[src/rtl/pkt_stat_gen_if.sv]
// Packet stream bundle into pkt_stat_gen: master drives frames, slave observes them.
interface pkt_stat_gen_if;
    logic [3:0]  port_id;
    logic        pkt_valid;
    logic        pkt_sop;
    logic        pkt_eop;
    logic [1:0]  pkt_empty;
    logic        pkt_err;
    logic [31:0] pkt_data;

    modport master (output port_id, pkt_valid, pkt_sop, pkt_eop, pkt_empty, pkt_err, pkt_data);
    modport slave  (input  port_id, pkt_valid, pkt_sop, pkt_eop, pkt_empty, pkt_err, pkt_data);
endinterface

[src/rtl/pkt_stat_gen.sv]
// Per-packet statistics generator: classifies frames and publishes a held record via a stat_chk level.
// Optional inter-packet-gap counter in vector slot 2 is enabled by defining STAT_GEN_IPG_EN.
module pkt_stat_gen #(
    parameter int unsigned BIT_WIDTH       = 64,
    parameter int unsigned VEC_WIDTH_INDEX = 4,
    parameter int unsigned VEC_WIDTH_VALUE = 32,
    parameter int unsigned VEC_NUM         = 16,
    parameter int unsigned VEC_WIDTH_TOTAL = (VEC_WIDTH_INDEX + VEC_WIDTH_VALUE) * VEC_NUM,
    parameter int unsigned MAX_LEN         = 1518,
    parameter int unsigned HOLD_CYCLES     = 8
) (
    input  logic                       clk,
    input  logic                       rst,
    pkt_stat_gen_if.slave              pkt_i,
    output logic                       stat_chk_o,
    output logic [3:0]                 stat_base_addr_o,
    output logic [BIT_WIDTH-1:0]       stat_bit_o,
    output logic [VEC_WIDTH_TOTAL-1:0] stat_vec_o,
    output logic [15:0]                lost_cnt_o,
    output logic                       busy_o
);
    localparam int unsigned SLOT_W   = VEC_WIDTH_INDEX + VEC_WIDTH_VALUE;
    localparam int unsigned HIGH_CYC = HOLD_CYCLES / 2;
    localparam int unsigned LOW_CYC  = HOLD_CYCLES - HIGH_CYC;
    localparam int unsigned HCNT_W   = $clog2(HOLD_CYCLES + 1);

    typedef enum logic       {S_IDLE, S_IN_PKT} parse_e;
    typedef enum logic [1:0] {P_IDLE, P_HIGH, P_LOW} pub_e;

    parse_e      parse_q;
    logic [15:0] words_q;
    logic [47:0] da_q;
    logic [3:0]  port_q;
    logic        framing_q;

    pub_e                       pub_q;
    logic [HCNT_W-1:0]          hcnt_q;
    logic                       pend_q;
    logic [3:0]                 pend_port_q;
    logic [BIT_WIDTH-1:0]       pend_bit_q;
    logic [VEC_WIDTH_TOTAL-1:0] pend_vec_q;
    logic                       lost_q;
    logic [15:0]                lost_cnt_q;
    logic                       busy_q;
    logic                       chk_q;
    logic [3:0]                 base_q;
    logic [BIT_WIDTH-1:0]       bit_q;
    logic [VEC_WIDTH_TOTAL-1:0] vec_q;

    logic idle_start_c, abort_c, tail_c, stray_c, eop_done_c, done_c;
    logic free_c, accept_c, drop_c, busy_d;
    logic [15:0] words_inc_c, rec_words_c, rec_len_c, rec_len18_c;
    logic [17:0] len_raw_c;
    logic [47:0] rec_da_c;
    logic [3:0]  rec_port_c;
    logic        rec_err_c, rec_bcast_c, rec_mcast_c;
    logic [31:0] rec_ipg_c;
    logic [BIT_WIDTH-1:0]       rec_bit_c, pub_bit_c;
    logic [VEC_WIDTH_TOTAL-1:0] rec_vec_c;

    // Word classification; a sop+eop word inside a frame is treated as its last word.
    assign idle_start_c = pkt_i.pkt_valid & pkt_i.pkt_sop & (parse_q == S_IDLE);
    assign abort_c      = pkt_i.pkt_valid & pkt_i.pkt_sop & ~pkt_i.pkt_eop & (parse_q == S_IN_PKT);
    assign tail_c       = pkt_i.pkt_valid & ~abort_c & (parse_q == S_IN_PKT);
    assign stray_c      = pkt_i.pkt_valid & ~pkt_i.pkt_sop & (parse_q == S_IDLE);
    assign eop_done_c   = (idle_start_c | tail_c) & pkt_i.pkt_eop;
    assign done_c       = eop_done_c | abort_c;

    // Record built from the completing frame
    always_comb begin
        words_inc_c = (words_q == 16'hffff) ? words_q : words_q + 16'd1;
        rec_words_c = words_inc_c;
        rec_da_c    = da_q;
        rec_port_c  = port_q;
        rec_err_c   = pkt_i.pkt_err;
        if (idle_start_c) begin
            rec_words_c = 16'd1;
            rec_da_c    = {pkt_i.pkt_data, 16'h0};
            rec_port_c  = pkt_i.port_id;
        end else if (abort_c) begin
            rec_words_c = words_q;
            rec_err_c   = 1'b1;
        end else if (words_q == 16'd1) begin
            rec_da_c[15:0] = pkt_i.pkt_data[31:16];
        end
        len_raw_c   = {rec_words_c, 2'b00} - {16'h0, (abort_c ? 2'b00 : pkt_i.pkt_empty)};
        rec_len_c   = (|len_raw_c[17:16]) ? 16'hffff : len_raw_c[15:0];
        rec_len18_c = (rec_len_c >= 16'd18) ? rec_len_c - 16'd18 : 16'd0;
        rec_bcast_c = &rec_da_c;
        rec_mcast_c = rec_da_c[40] & ~rec_bcast_c;

        rec_bit_c     = '0;
        rec_bit_c[0]  = 1'b1;
        rec_bit_c[1]  = ~rec_err_c & (rec_len_c >= 16'd64) & (rec_len_c <= 16'(MAX_LEN));
        rec_bit_c[2]  = rec_err_c;
        rec_bit_c[3]  = ~rec_bcast_c & ~rec_mcast_c;
        rec_bit_c[4]  = rec_mcast_c;
        rec_bit_c[5]  = rec_bcast_c;
        rec_bit_c[6]  = rec_len_c < 16'd64;
        rec_bit_c[7]  = rec_len_c == 16'd64;
        rec_bit_c[8]  = (rec_len_c >= 16'd65) & (rec_len_c <= 16'd127);
        rec_bit_c[9]  = (rec_len_c >= 16'd128) & (rec_len_c <= 16'd255);
        rec_bit_c[10] = (rec_len_c >= 16'd256) & (rec_len_c <= 16'd511);
        rec_bit_c[11] = (rec_len_c >= 16'd512) & (rec_len_c <= 16'd1023);
        rec_bit_c[12] = (rec_len_c >= 16'd1024) & (rec_len_c <= 16'(MAX_LEN));
        rec_bit_c[13] = rec_len_c > 16'(MAX_LEN);
        rec_bit_c[14] = (rec_len_c < 16'd64) & rec_err_c;
        rec_bit_c[15] = abort_c | framing_q;

        rec_vec_c = '0;
        rec_vec_c[0 +: SLOT_W]        = {VEC_WIDTH_INDEX'(0), VEC_WIDTH_VALUE'(rec_len_c)};
        rec_vec_c[SLOT_W +: SLOT_W]   = {VEC_WIDTH_INDEX'(1), VEC_WIDTH_VALUE'(rec_len18_c)};
        rec_vec_c[2*SLOT_W +: SLOT_W] = {VEC_WIDTH_INDEX'(2), VEC_WIDTH_VALUE'(rec_ipg_c)};
    end

    // Parser FSM
    always_ff @(posedge clk or posedge rst) begin
        if (rst) begin
            parse_q   <= S_IDLE;
            words_q   <= '0;
            da_q      <= '0;
            port_q    <= '0;
            framing_q <= 1'b0;
        end else begin
            if (stray_c)     framing_q <= 1'b1;
            else if (done_c) framing_q <= 1'b0;
            if (idle_start_c | abort_c) begin
                words_q <= 16'd1;
                da_q    <= {pkt_i.pkt_data, 16'h0};
                port_q  <= pkt_i.port_id;
                parse_q <= (idle_start_c & pkt_i.pkt_eop) ? S_IDLE : S_IN_PKT;
            end else if (tail_c) begin
                words_q <= words_inc_c;
                da_q    <= rec_da_c;
                if (pkt_i.pkt_eop) parse_q <= S_IDLE;
            end
        end
    end

`ifdef STAT_GEN_IPG_EN
    logic [31:0] ipg_cnt_q, ipg_frame_q, ipg_now_c;
    logic        ipg_run_q;

    // Gap restarts after every eop; before the first eop there is no gap to report.
    assign ipg_now_c = ipg_run_q ? ipg_cnt_q : 32'd0;
    assign rec_ipg_c = idle_start_c ? ipg_now_c : ipg_frame_q;

    always_ff @(posedge clk or posedge rst) begin
        if (rst) begin
            ipg_cnt_q   <= '0;
            ipg_frame_q <= '0;
            ipg_run_q   <= 1'b0;
        end else begin
            if (eop_done_c) begin
                ipg_cnt_q <= '0;
                ipg_run_q <= 1'b1;
            end else if (ipg_cnt_q != 32'hffff_ffff) begin
                ipg_cnt_q <= ipg_cnt_q + 32'd1;
            end
            if (idle_start_c)  ipg_frame_q <= ipg_now_c;
            else if (abort_c)  ipg_frame_q <= '0;
        end
    end
`else
    assign rec_ipg_c = 32'd0;
`endif

    // Pending slot is freed on the same edge the publish FSM takes it.
    assign free_c   = pend_q & (pub_q == P_IDLE);
    assign accept_c = done_c & (~pend_q | free_c);
    assign drop_c   = done_c & ~accept_c;
    assign busy_d   = accept_c | (pend_q & ~free_c) |
                      ((pub_q == P_IDLE) ? pend_q
                                         : ~((pub_q == P_LOW) && (hcnt_q == HCNT_W'(LOW_CYC - 1))));

    always_comb begin
        pub_bit_c     = pend_bit_q;
        pub_bit_c[63] = pend_bit_q[63] | lost_q;
    end

    // Pending buffer and publish FSM
    always_ff @(posedge clk or posedge rst) begin
        if (rst) begin
            pub_q       <= P_IDLE;
            hcnt_q      <= '0;
            pend_q      <= 1'b0;
            pend_port_q <= '0;
            pend_bit_q  <= '0;
            pend_vec_q  <= '0;
            lost_q      <= 1'b0;
            lost_cnt_q  <= '0;
            busy_q      <= 1'b0;
            chk_q       <= 1'b0;
            base_q      <= '0;
            bit_q       <= '0;
            vec_q       <= '0;
        end else begin
            busy_q <= busy_d;
            if (accept_c) begin
                pend_q      <= 1'b1;
                pend_port_q <= rec_port_c;
                pend_bit_q  <= rec_bit_c;
                pend_vec_q  <= rec_vec_c;
            end else if (free_c) begin
                pend_q <= 1'b0;
            end
            if (drop_c) begin
                lost_q <= 1'b1;
                if (lost_cnt_q != 16'hffff) lost_cnt_q <= lost_cnt_q + 16'd1;
            end
            case (pub_q)
                P_IDLE: if (pend_q) begin
                    base_q <= pend_port_q;
                    bit_q  <= pub_bit_c;
                    vec_q  <= pend_vec_q;
                    lost_q <= 1'b0;
                    chk_q  <= 1'b1;
                    hcnt_q <= '0;
                    pub_q  <= P_HIGH;
                end
                P_HIGH: if (hcnt_q == HCNT_W'(HIGH_CYC - 1)) begin
                    chk_q  <= 1'b0;
                    hcnt_q <= '0;
                    pub_q  <= P_LOW;
                end else begin
                    hcnt_q <= hcnt_q + HCNT_W'(1);
                end
                P_LOW: if (hcnt_q == HCNT_W'(LOW_CYC - 1)) begin
                    pub_q <= P_IDLE;
                end else begin
                    hcnt_q <= hcnt_q + HCNT_W'(1);
                end
                default: pub_q <= P_IDLE;
            endcase
        end
    end

    assign stat_chk_o       = chk_q;
    assign stat_base_addr_o = base_q;
    assign stat_bit_o       = bit_q;
    assign stat_vec_o       = vec_q;
    assign lost_cnt_o       = lost_cnt_q;
    assign busy_o           = busy_q;
endmodule

[src/flat_wrapper.sv]
// flat-port wrapper written by rule: the top's interface ports become plain ports
module pkt_stat_gen_flat 
#(
    parameter int unsigned BIT_WIDTH       = 64,
    parameter int unsigned VEC_WIDTH_INDEX = 4,
    parameter int unsigned VEC_WIDTH_VALUE = 32,
    parameter int unsigned VEC_NUM         = 16,
    parameter int unsigned VEC_WIDTH_TOTAL = (VEC_WIDTH_INDEX + VEC_WIDTH_VALUE) * VEC_NUM,
    parameter int unsigned MAX_LEN         = 1518,
    parameter int unsigned HOLD_CYCLES     = 8
)
  (clk, rst, stat_chk_o, stat_base_addr_o, stat_bit_o, stat_vec_o, lost_cnt_o, busy_o, pkt_i_port_id, pkt_i_pkt_valid, pkt_i_pkt_sop, pkt_i_pkt_eop, pkt_i_pkt_empty, pkt_i_pkt_err, pkt_i_pkt_data);
  pkt_stat_gen_if pkt_i_i ();
  input  logic clk;
  input  logic rst;
  output logic stat_chk_o;
  output logic [3:0] stat_base_addr_o;
  output logic [BIT_WIDTH-1:0] stat_bit_o;
  output logic [VEC_WIDTH_TOTAL-1:0] stat_vec_o;
  output logic [15:0] lost_cnt_o;
  output logic busy_o;
  input wire logic [$bits(pkt_i_i.port_id)-1:0] pkt_i_port_id;
  input wire logic [$bits(pkt_i_i.pkt_valid)-1:0] pkt_i_pkt_valid;
  input wire logic [$bits(pkt_i_i.pkt_sop)-1:0] pkt_i_pkt_sop;
  input wire logic [$bits(pkt_i_i.pkt_eop)-1:0] pkt_i_pkt_eop;
  input wire logic [$bits(pkt_i_i.pkt_empty)-1:0] pkt_i_pkt_empty;
  input wire logic [$bits(pkt_i_i.pkt_err)-1:0] pkt_i_pkt_err;
  input wire logic [$bits(pkt_i_i.pkt_data)-1:0] pkt_i_pkt_data;
  assign pkt_i_i.port_id = pkt_i_port_id;
  assign pkt_i_i.pkt_valid = pkt_i_pkt_valid;
  assign pkt_i_i.pkt_sop = pkt_i_pkt_sop;
  assign pkt_i_i.pkt_eop = pkt_i_pkt_eop;
  assign pkt_i_i.pkt_empty = pkt_i_pkt_empty;
  assign pkt_i_i.pkt_err = pkt_i_pkt_err;
  assign pkt_i_i.pkt_data = pkt_i_pkt_data;
  pkt_stat_gen #(.BIT_WIDTH(BIT_WIDTH), .VEC_WIDTH_INDEX(VEC_WIDTH_INDEX), .VEC_WIDTH_VALUE(VEC_WIDTH_VALUE), .VEC_NUM(VEC_NUM), .VEC_WIDTH_TOTAL(VEC_WIDTH_TOTAL), .MAX_LEN(MAX_LEN), .HOLD_CYCLES(HOLD_CYCLES)) u_core (.clk(clk), .rst(rst), .pkt_i(pkt_i_i), .stat_chk_o(stat_chk_o), .stat_base_addr_o(stat_base_addr_o), .stat_bit_o(stat_bit_o), .stat_vec_o(stat_vec_o), .lost_cnt_o(lost_cnt_o), .busy_o(busy_o));
endmodule
[config.mk]
export PLATFORM = asap7
export DESIGN_NAME = pkt_stat_gen_flat
export DESIGN_NICKNAME = d
export VERILOG_FILES = /design/src/rtl/pkt_stat_gen_if.sv /design/src/rtl/pkt_stat_gen.sv /design/src/flat_wrapper.sv
export SDC_FILE = /design/constraint.sdc
export NUM_CORES = 1
export LEC_CHECK = 0
export BUFFER_PORTS_ARGS = -buffer_cell BUFx4_ASAP7_75t_R
export CAP_MARGIN = 10
export CORE_ASPECT_RATIO = 1.2
export CORE_UTILIZATION = 35
export CORNER = TC
export DETAILED_ROUTE_END_ITERATION = 12
export RECOVER_POWER = 50
export SYNTH_ARGS = -nofsm -noshare
export SYNTH_HDL_FRONTEND = slang
export SYNTH_SLANG_ARGS = --single-unit
export TNS_END_PERCENT = 30
[constraint.sdc]
# times in ps, capacitances in fF
create_clock -name clk -period 880 [get_ports clk]
set_input_delay 176 -clock clk [delete_from_list [all_inputs] [get_ports clk]]
set_output_delay 176 -clock clk [all_outputs]
set_load 0.5 [all_outputs]
==> impl_metrics.py, run 1 <==
metrics = {
    "status": {
        "outcome": "complete, but fails checks",
        "violations": "max-slew violations",
    },
    "cts": {
        "root_buffer": "BUFx8",
        "cts_sinks": 201,
        "cts_hold_buf": 0,
        "worstSkewPairLatency_ps": 84,
        "cts_resized": 0,
        "clkTransAtPathRegs_ps": 16,
        "clockBufferDepth": 3,
        "cts_setup_buffers": 0,
        "cts_buffers": 14,
        "cts_tree": "built",
        "htree_num_levels": 1,
    },
    "routing": {
        "postRouteAntennaNets": 0,
        "wl_m2_um": 1398,
        "drc_errors": 0,
        "wl_um": 4107,
        "top_layer": "M5",
        "wl_m4_um": 636,
        "wl_per_cell_um": 1.962,
        "firstDrtPassIters": 3,
        "wl_m3_um": 1854,
        "viasPerCell": 5.845,
        "drt_iter0_drc": 235,
        "vias": 12230,
    },
    "placed_design": {
        "io_buffer_count": 116,
        "dp_cells": 2070,
        "dpl_cell_area_um2": 201.8,
        "gp_congestion": 0.5564,
        "post-dp-hpwl_um": 3266,
    },
    "global_routing": {
        "grt_pass1_vias": 11710,
        "grt_pass1_wl_um": 6125,
        "globalRouteTotalUtil_pct": 6.971,
        "grt_max_degree": 93,
        "gr-total-overflow": 0,
    },
    "finish": {
        "finalNonFillerCells": 2093,
        "nFillCells": 2749,
        "finish.instance_area_um2": 207.3,
        "final_net_count": 1940,
        "num_antenna_cells": 0,
        "layout-drive-gt1-share_pct": 19.50,
        "syn_to_final_growth_pct": 5.232,
    },
    "synthesis": {
        "synth_top_area_cell": "DFFASRHQNx1",
        "ys.flop_type": "DFFASRHQNx1",
        "seq_area_frac_synth_pct": 38.67,
        "ys_ff_latch": 201,
        "synthCells": 1624,
        "synth.distinct_cells": 40,
        "synthArstFlopShare_pct": 100.0,
        "synth_area_um2": 197.0,
        "synth.avg_cell_area_um2": 0.1213,
        "yosys_warnings": 1,
        "synth_area_leaders": "DFFASRHQNx1 (39%), BUFx2 (24%), OA21x2 (6.7%)",
        "synth_top_cell_area_share_pct": 38.67,
    },
    "timing": {
        "clock_skew_ps": 7.714,
        "report.final.slew_viol_count": 132,
        "hold_viol_final": 0,
        "relSlewSlack_pct": -41.46,
        "fin_setup_tns_ps": 0,
        "fin_crit_sh_pct": 77.51,
        "maxClockFrequency_mhz": 1466,
        "period_needed_ps": 682.1,
        "tightestPinTransition_ps": 452.7,
        "rsz0062_at_grt": "no",
        "setup_violations": 0,
    },
    "floorplanning": {
        "rows": 95,
        "die_height_um": 27.99,
        "core_area_um2": 554.0,
        "die_w_um": 23.66,
        "die-area_um2": 662.2,
        "start_util_pct": 35.56,
        "ios": 706,
    },
    "setup_path": {
        "arrival_ps": 740,
        "cp_max_fo": 11,
        "crit_required_ps": 938,
        "cp-end-kind": "flip-flop",
        "start_kind": "flip-flop",
        "path_class": "flip-flop to flip-flop",
    },
    "flow_run": {
        "drv_cap": 0,
    },
    "min_path": {
        "hp-class": "flip-flop to flip-flop",
    },
    "pwr": {
        "powerDensity_nw_per_um2": 5492,
        "vdd_drop_max_v": 0.002893,
        "p_leak_nw": 126.5,
    },
}
cell families after synthesis:
group | Yosys count | share of synthesized area, %
flip-flops | 201 | 38.67
AO/OA/AOI/OAI | 292 | 16.75
other | 2 | 0.04440
buffers and inverters | 784 | 27.20
AND/OR/NAND/NOR | 310 | 14.50
XOR/XNOR | 34 | 2.768
adder cells (fa/ha/maj) | 1 | 0.06660
power by group:
part | switching [mW] | internal [mW]
registers | 0.0706 | 0.375
logic | 0.219 | 0.249
clock network | 0.105 | 0.120
total | 0.395 | 0.744
cell type report:
type | count | area (um^2) | share of cell area (%)
clock buffers | 18 | 4.826 | 2.328
well taps | 190 | 5.540 | 2.672
repair buffers | 123 | 12.44 | 5.998
tie cells | 790 | 34.55 | 16.67
inverters | 129 | 5.642 | 2.721
clock inverters | 5 | 0.9769 | 0.4711
multi-input cells | 637 | 67.17 | 32.40
flip-flops and latches | 201 | 76.20 | 36.75
cells in the mapped netlist (20+ instances only):
| master | number |
|---|---|
| AND2x2 | 23 |
| AND3x1 | 22 |
| AO21x1 | 30 |
| AO22x1 | 20 |
| AOI21x1 | 32 |
| BUFx2 | 647 |
| DFFASRHQNx1 | 201 |
| INVx1 | 129 |
| NAND2x1 | 122 |
| NOR2x1 | 25 |
| OA21x2 | 130 |
| OAI22x1 | 23 |
| OR3x1 | 43 |
| OR4x1 | 28 |
| XNOR2x2 | 25 |
cell usage in the layout (no fill, tap or decap), drive strengths merged, types with 9 or more instances in the layout:
cell type	n
OA21	130
XOR2	9
TIELO	589
TIEHI	201
BUF	141
OR4	28
AO32	9
AND3	22
DFFASRHQN	201
AND4	12
NOR2	26
AND2	23
OA211	11
OAI21	17
INV	132
AO21	31
OR2	13
AOI21	32
XNOR2	25
OR5	9
NAND2	122
OR3	44
OAI22	23
AO22	20
metal layers:
layer,global-route usage (%),vias to the layer above
M2,14.46,6468
M1,-,4430
M3,13.63,1045
M7,0,-
M5,2.167,0
M4,4.065,290
M6,0,0
final timing paths:
kind                                   startpoint               endpoint  slack, ps  cells past startpoint
worst min-delay path            u_core.stat_chk_o      u_core.stat_chk_o         56                      1
worst min register to register  u_core.stat_chk_o      u_core.stat_chk_o         56                      1
max in group asynchronous                     rst  u_core.stat_vec_o[37]        443                      3
worst max-delay path            u_core.words_q[0]  u_core.pend_bit_q[14]        198                     11
worst max register to register  u_core.words_q[0]  u_core.pend_bit_q[14]        198                     11
min in group asynchronous                     rst          u_core.busy_o        179                      2
per-stage QoR:
step           power, mW  worst slack (ps)  hold WS (ps)  util, %
2_1_floorplan     0.8540             153.1         54.98        -
3_3_place_gp      0.9123             172.3         57.35    36.42
3_5_place_dp      0.9166             165.1         57.86    36.42
4_1_cts            1.141             201.5         57.44    37.47
5_1_grt            1.186             180.8         58.45    37.42
6_report           1.139             197.9         56.48    37.42
state kept, by name, summed over array words and instances (netlist names), 16 cells and up:
name               count
u_core.stat_bit_o     17
u_core.stat_vec_o     32
u_core.words_q        16
u_core.lost_cnt_o     16
u_core.pend_vec_q     32
u_core.da_q           48
u_core.pend_bit_q     16
worst max-delay path, cell delays in order, from the launching register on:
cell         delay [ps]
DFFASRHQNx1          90
OR5x1                70
NOR3x1               62
AND2x2               50
OR5x1                61
OR5x1                75
OR5x1                62
XOR2x2               42
AND4x1               56
NAND3x1              18
OR4x1                47
OAI22x1              18
No activity file was read; power rests on OpenSTA's default activity.
==> inputs of run 2 (changes only) <==
Settings changed: PLACE_DENSITY set to 0.65.
Clock period 880 ps to 570 ps, I/O delays scaled along.
==> impl_metrics.py, run 2 (synthesis gave the netlist of run 1 again) <==
metrics = {
    "status": {
        "outcome": "complete, but fails checks",
        "violations": "max-capacitance violations, max-slew violations",
    },
    "finish": {
        "num_antenna_cells": 0,
        "finish.instance_area_um2": 212.4,
        "mostFrequentLayoutCells": "TIELOx1 (589), DFFASRHQNx1 (201), TIEHIx1 (201)",
        "syn_to_final_growth_pct": 7.821,
        "final_core_util_pct": 38.34,
        "final_common_cell": "TIELOx1",
        "top_register": "u_core.da_q",
        "layout-drive-gt1-share_pct": 21.81,
        "final_net_count": 1994,
        "largest_register_ffs": 48,
    },
    "floorplanning": {
        "die_height_um": 27.99,
        "die_w_um": 23.66,
        "die-area_um2": 662.2,
        "ios": 706,
        "core_area_um2": 554.0,
        "rows": 95,
        "start_util_pct": 35.56,
    },
    "setup_path": {
        "start_kind": "flip-flop",
        "cp_max_fo": 9,
        "cp-end-kind": "flip-flop",
        "crit_required_ps": 628,
        "path_class": "flip-flop to flip-flop",
        "reg2reg_slack_ps": 15,
        "arrival_ps": 612,
    },
    "placed_design": {
        "gp_congestion": 0.5437,
        "post-dp-hpwl_um": 3377,
        "dpl_cell_area_um2": 206.6,
        "io_buffer_count": 116,
    },
    "cts": {
        "cts_sinks": 201,
        "worstSkewPairLatency_ps": 82,
        "clockBufferDepth": 3,
        "cts_buffers": 14,
        "cts_tree": "built",
        "cts_setup_buffers": 0,
        "htree_num_levels": 1,
        "root_buffer": "BUFx8",
        "clkTransAtPathRegs_ps": 16,
    },
    "pwr": {
        "clockPowerShare_pct": 19.6,
        "seqPwrFrac_pct": 37.6,
        "switchingPower_uw": 619.6,
        "p_leak_nw": 135.0,
        "p_int_mw": 1.168,
        "p_comb_share_pct": 42.8,
        "powerDensity_nw_per_um2": 8416,
        "power_mw": 1.788,
        "swShare_pct": 34.66,
        "vdd_drop_max_v": 0.004333,
    },
    "global_routing": {
        "gr-total-overflow": 0,
        "globalRouteTotalUtil_pct": 7.119,
        "grt_max_degree": 76,
        "grt_util_m4_pct": 4.247,
        "busiest_layer": "M2",
        "grt_pass1_wl_um": 6268,
        "grt_pass1_vias": 12200,
        "grtUsagem3_pct": 13.92,
        "gr-usage-m2_pct": 14.35,
    },
    "routing": {
        "firstDrtPassIters": 4,
        "vias": 12410,
        "drc_errors": 0,
        "postRouteAntennaNets": 0,
        "drt_iter0_drc": 257,
        "wl_per_cell_um": 1.945,
        "viasPerCell": 5.778,
        "wl_um": 4178,
    },
    "timing": {
        "rsz0062_at_grt": "no",
        "maxClockFrequency_mhz": 1803,
        "tightestPinTransition_ps": 569.9,
        "fin_crit_sh_pct": 97.31,
        "period_needed_ps": 554.7,
        "setup_violations": 0,
        "clock_skew_ps": 7.787,
        "report.final.slew_viol_count": 148,
        "relSlewSlack_pct": -78.08,
        "hold_viol_final": 0,
    },
    "min_path": {
        "hp-class": "input pin to flip-flop",
    },
    "flow_run": {
        "drv_cap": 1,
    },
}
[run 2: timing repair]
action / 4_1_cts / 5_1_grt
resized for setup: 0 / 1
hold buffers: 0 / 0
setup endpoints to repair: 0 / 17
[run 2: per-stage QoR]
step	setup slack [ps]	hold slack (ps)	TNS [ps]	cells
finish	15.32	53.37	0	2148
global route	0.6518	48.79	0	2148
CTS	13.94	48.59	0	2148
detailed placement	0.2507	58.29	0	2124
global placement	8.789	57.29	0	2124
floorplan	-27.12	54.98	-218.3	2412
[run 2: power groups by stage]
| stage | clock (mW) | combinational, mW | sequential, mW |
|---|---|---|---|
| after detailed placement | 0 | 0.767 | 0.681 |
| after global routing | 0.370 | 0.810 | 0.681 |
| final | 0.350 | 0.765 | 0.673 |
| after floorplan | 0 | 0.649 | 0.667 |
| after CTS | 0.357 | 0.769 | 0.672 |
| after global placement | 0 | 0.761 | 0.679 |
[run 2: worst paths after layout]
check | startpoint | to | cells past startpoint
worst min-delay path | pkt_i_pkt_eop | u_core.parse_q | 2
min in group asynchronous | rst | u_core.stat_bit_o[4] | 2
max in group asynchronous | rst | u_core.stat_vec_o[8] | 3
worst min register to register | u_core.stat_chk_o | u_core.stat_chk_o | 1
worst max register to register | u_core.words_q[4] | u_core.pend_vec_q[44] | 14
worst max-delay path | u_core.words_q[4] | u_core.pend_vec_q[44] | 14
[run 2: final cells by class]
| type | instances | area (um^2) |
|---|---|---|
| clock inverter | 6 | 1.079 |
| fill | 2709 | 341.6 |
| timing repair buffer | 177 | 17.20 |
| multi-input combinational | 637 | 67.30 |
| tap | 190 | 5.540 |
| sequential | 201 | 76.20 |
| clock buffer | 18 | 4.928 |
| tie | 790 | 34.55 |
| inverter | 129 | 5.642 |
[run 2: metal layers]
metal	part of all wire (%)	wire, um	vias up
M7	0.072	3	-
M2	33	1369	6492
M1	-	-	4538
M6	0	0	2
M4	16	664	301
M3	45	1876	1077
M5	6.3	264	2
[run 2: critical path: stages, from the launching register on]
cell	delay, ps
DFFASRHQNx1	61
OR5x1	85
BUFx3	40
OR4x1	53
OA22x2	36
OAI22x1	25
OR3x1	30
OA31x2	38
NOR2x2	24
BUFx3	30
BUFx3	22
AND2x2	25
AO21x1	23
OA21x2	19
OAI22x1	14
==> inputs of run 3 (changes only) <==
Settings changed: RECOVER_POWER 50 to unset.
==> impl_metrics.py, run 3 (synthesis gave the netlist of run 1 again) <==
metrics = {
    "timing": {
        "relSlewSlack_pct": 23.78,
        "hold_viol_final": 0,
        "hold_slack_ps": 53.15,
        "fin_crit_sh_pct": 97.34,
        "fin_ws_ps": 15.17,
        "tightestPinTransition_ps": 243.9,
        "maxClockFrequency_mhz": 1802,
        "period_needed_ps": 554.8,
        "setup_violations": 0,
        "clock_skew_ps": 7.785,
        "report.final.slew_viol_count": 0,
        "rsz0062_at_grt": "no",
    },
    "setup_path": {
        "start_kind": "flip-flop",
        "r2r_cells": 14,
        "arrival_ps": 612,
        "path_class": "flip-flop to flip-flop",
        "cp_max_fo": 9,
        "crit_required_ps": 628,
        "cp-end-kind": "flip-flop",
    },
    "floorplanning": {
        "rows": 95,
        "start_util_pct": 35.56,
        "core_area_um2": 554.0,
        "die-area_um2": 662.2,
        "ios": 706,
        "die_height_um": 27.99,
        "die_w_um": 23.66,
    },
    "placed_design": {
        "post-dp-hpwl_um": 3377,
        "gp_congestion": 0.5437,
        "io_buffer_count": 116,
        "dp_slack_ps": 0.2507,
    },
    "min_path": {
        "min_path_cells": 2,
        "hp-class": "input pin to flip-flop",
    },
    "finish": {
        "largest_register_ffs": 48,
        "final_core_util_pct": 38.39,
        "nFillCells": 2705,
        "final_net_count": 1994,
        "final_common_cell": "TIELOx1",
        "layout-drive-gt1-share_pct": 21.86,
        "syn_to_final_growth_pct": 7.955,
        "num_antenna_cells": 0,
        "top_register": "u_core.da_q",
        "mostFrequentLayoutCells": "TIELOx1 (589), DFFASRHQNx1 (201), TIEHIx1 (201)",
    },
    "cts": {
        "cts_sinks": 201,
        "root_buffer": "BUFx8",
        "cts_hold_buf": 0,
        "cts_setup_buffers": 0,
        "worstSkewPairLatency_ps": 82,
        "htree_num_levels": 1,
        "cts_buffers": 14,
        "clkTransAtPathRegs_ps": 16,
        "clockBufferDepth": 3,
        "cts_resized": 0,
        "cts_tree": "built",
    },
    "routing": {
        "drt_iter0_drc": 257,
        "wl_per_cell_um": 1.945,
        "drc_errors": 0,
        "vias": 12430,
        "postRouteAntennaNets": 0,
        "firstDrtPassIters": 4,
        "viasPerCell": 5.786,
        "wl_um": 4178,
    },
    "pwr": {
        "vdd_drop_max_v": 0.004362,
        "power_mw": 1.789,
        "p_leak_nw": 135.6,
        "powerDensity_nw_per_um2": 8409,
    },
    "global_routing": {
        "grt_pass1_vias": 12200,
        "grt_pass1_wl_um": 6268,
        "globalRouteTotalUtil_pct": 7.119,
        "grt_max_degree": 76,
        "gr-total-overflow": 0,
    },
    "status": {
        "outcome": "complete, no violations",
    },
    "flow_run": {
        "drv_cap": 0,
    },
}
## run 3: critical path, cell delays in order (launching register included)
cell and delay [ps]:
DFFASRHQNx1 61, OR5x1 85, BUFx3 40, OR4x1 53, OA22x2 36, OAI22x1 25
OR3x1 30, OA31x2 38, NOR2x2 24, BUFx3 30, BUFx3 22, AND2x2 25
AO21x1 23, OA21x2 19, OAI22x1 14
## run 3: metal layers
metal / GRT usage (%) / routed length, um / vias to the layer above
M1: - / - / 4538
M2: 14.35 / 1370 / 6507
M3: 13.92 / 1877 / 1080
M4: 4.247 / 662 / 299
M5: 2.549 / 264 / 2
M6: 0 / 0 / 2
M7: 0.05000 / 3 / -
## run 3: layout make-up
class                   instances  area (um^2)  share of cell area, %
clock buffers                  18        4.928                  2.317
clock inverters                 6        1.079                 0.5072
inverters                     129        5.701                  2.680
multi-input cells             637        67.30                  31.64
flip-flops and latches        201        76.20                  35.82
well taps                     190        5.540                  2.605
tie cells                     790        34.55                  16.25
repair buffers                177        17.41                  8.184
## run 3: stage by stage
stage | std cells | area [um^2] | TNS [ps]
after floorplan | 2412 | 231.5 | -218.3
after detailed placement | 2124 | 206.6 | 0
after CTS | 2148 | 212.6 | 0
final | 2148 | 212.7 | 0
after global routing | 2148 | 212.7 | 0
after global placement | 2124 | 206.6 | 0
## run 3: path summary, 6_finish.rpt
check / slack (ps) / endpoint / from
worst max-delay path: 15 / u_core.pend_vec_q[44] / u_core.words_q[4]
worst min-delay path: 53 / u_core.parse_q / pkt_i_pkt_eop
worst max register to register: 15 / u_core.pend_vec_q[44] / u_core.words_q[4]
worst min register to register: 57 / u_core.stat_chk_o / u_core.stat_chk_o
max in group asynchronous: 361 / u_core.stat_vec_o[8] / rst
min in group asynchronous: 60 / u_core.stat_bit_o[4] / rst
## run 3: report_power, final
group	internal, mW	total (mW)	switching [mW]	leakage (nW)
registers	0.579	0.672	0.0931	35.8
clock network	0.189	0.350	0.161	8.54
logic	0.401	0.767	0.366	91.3
total	1.17	1.79	0.620	136
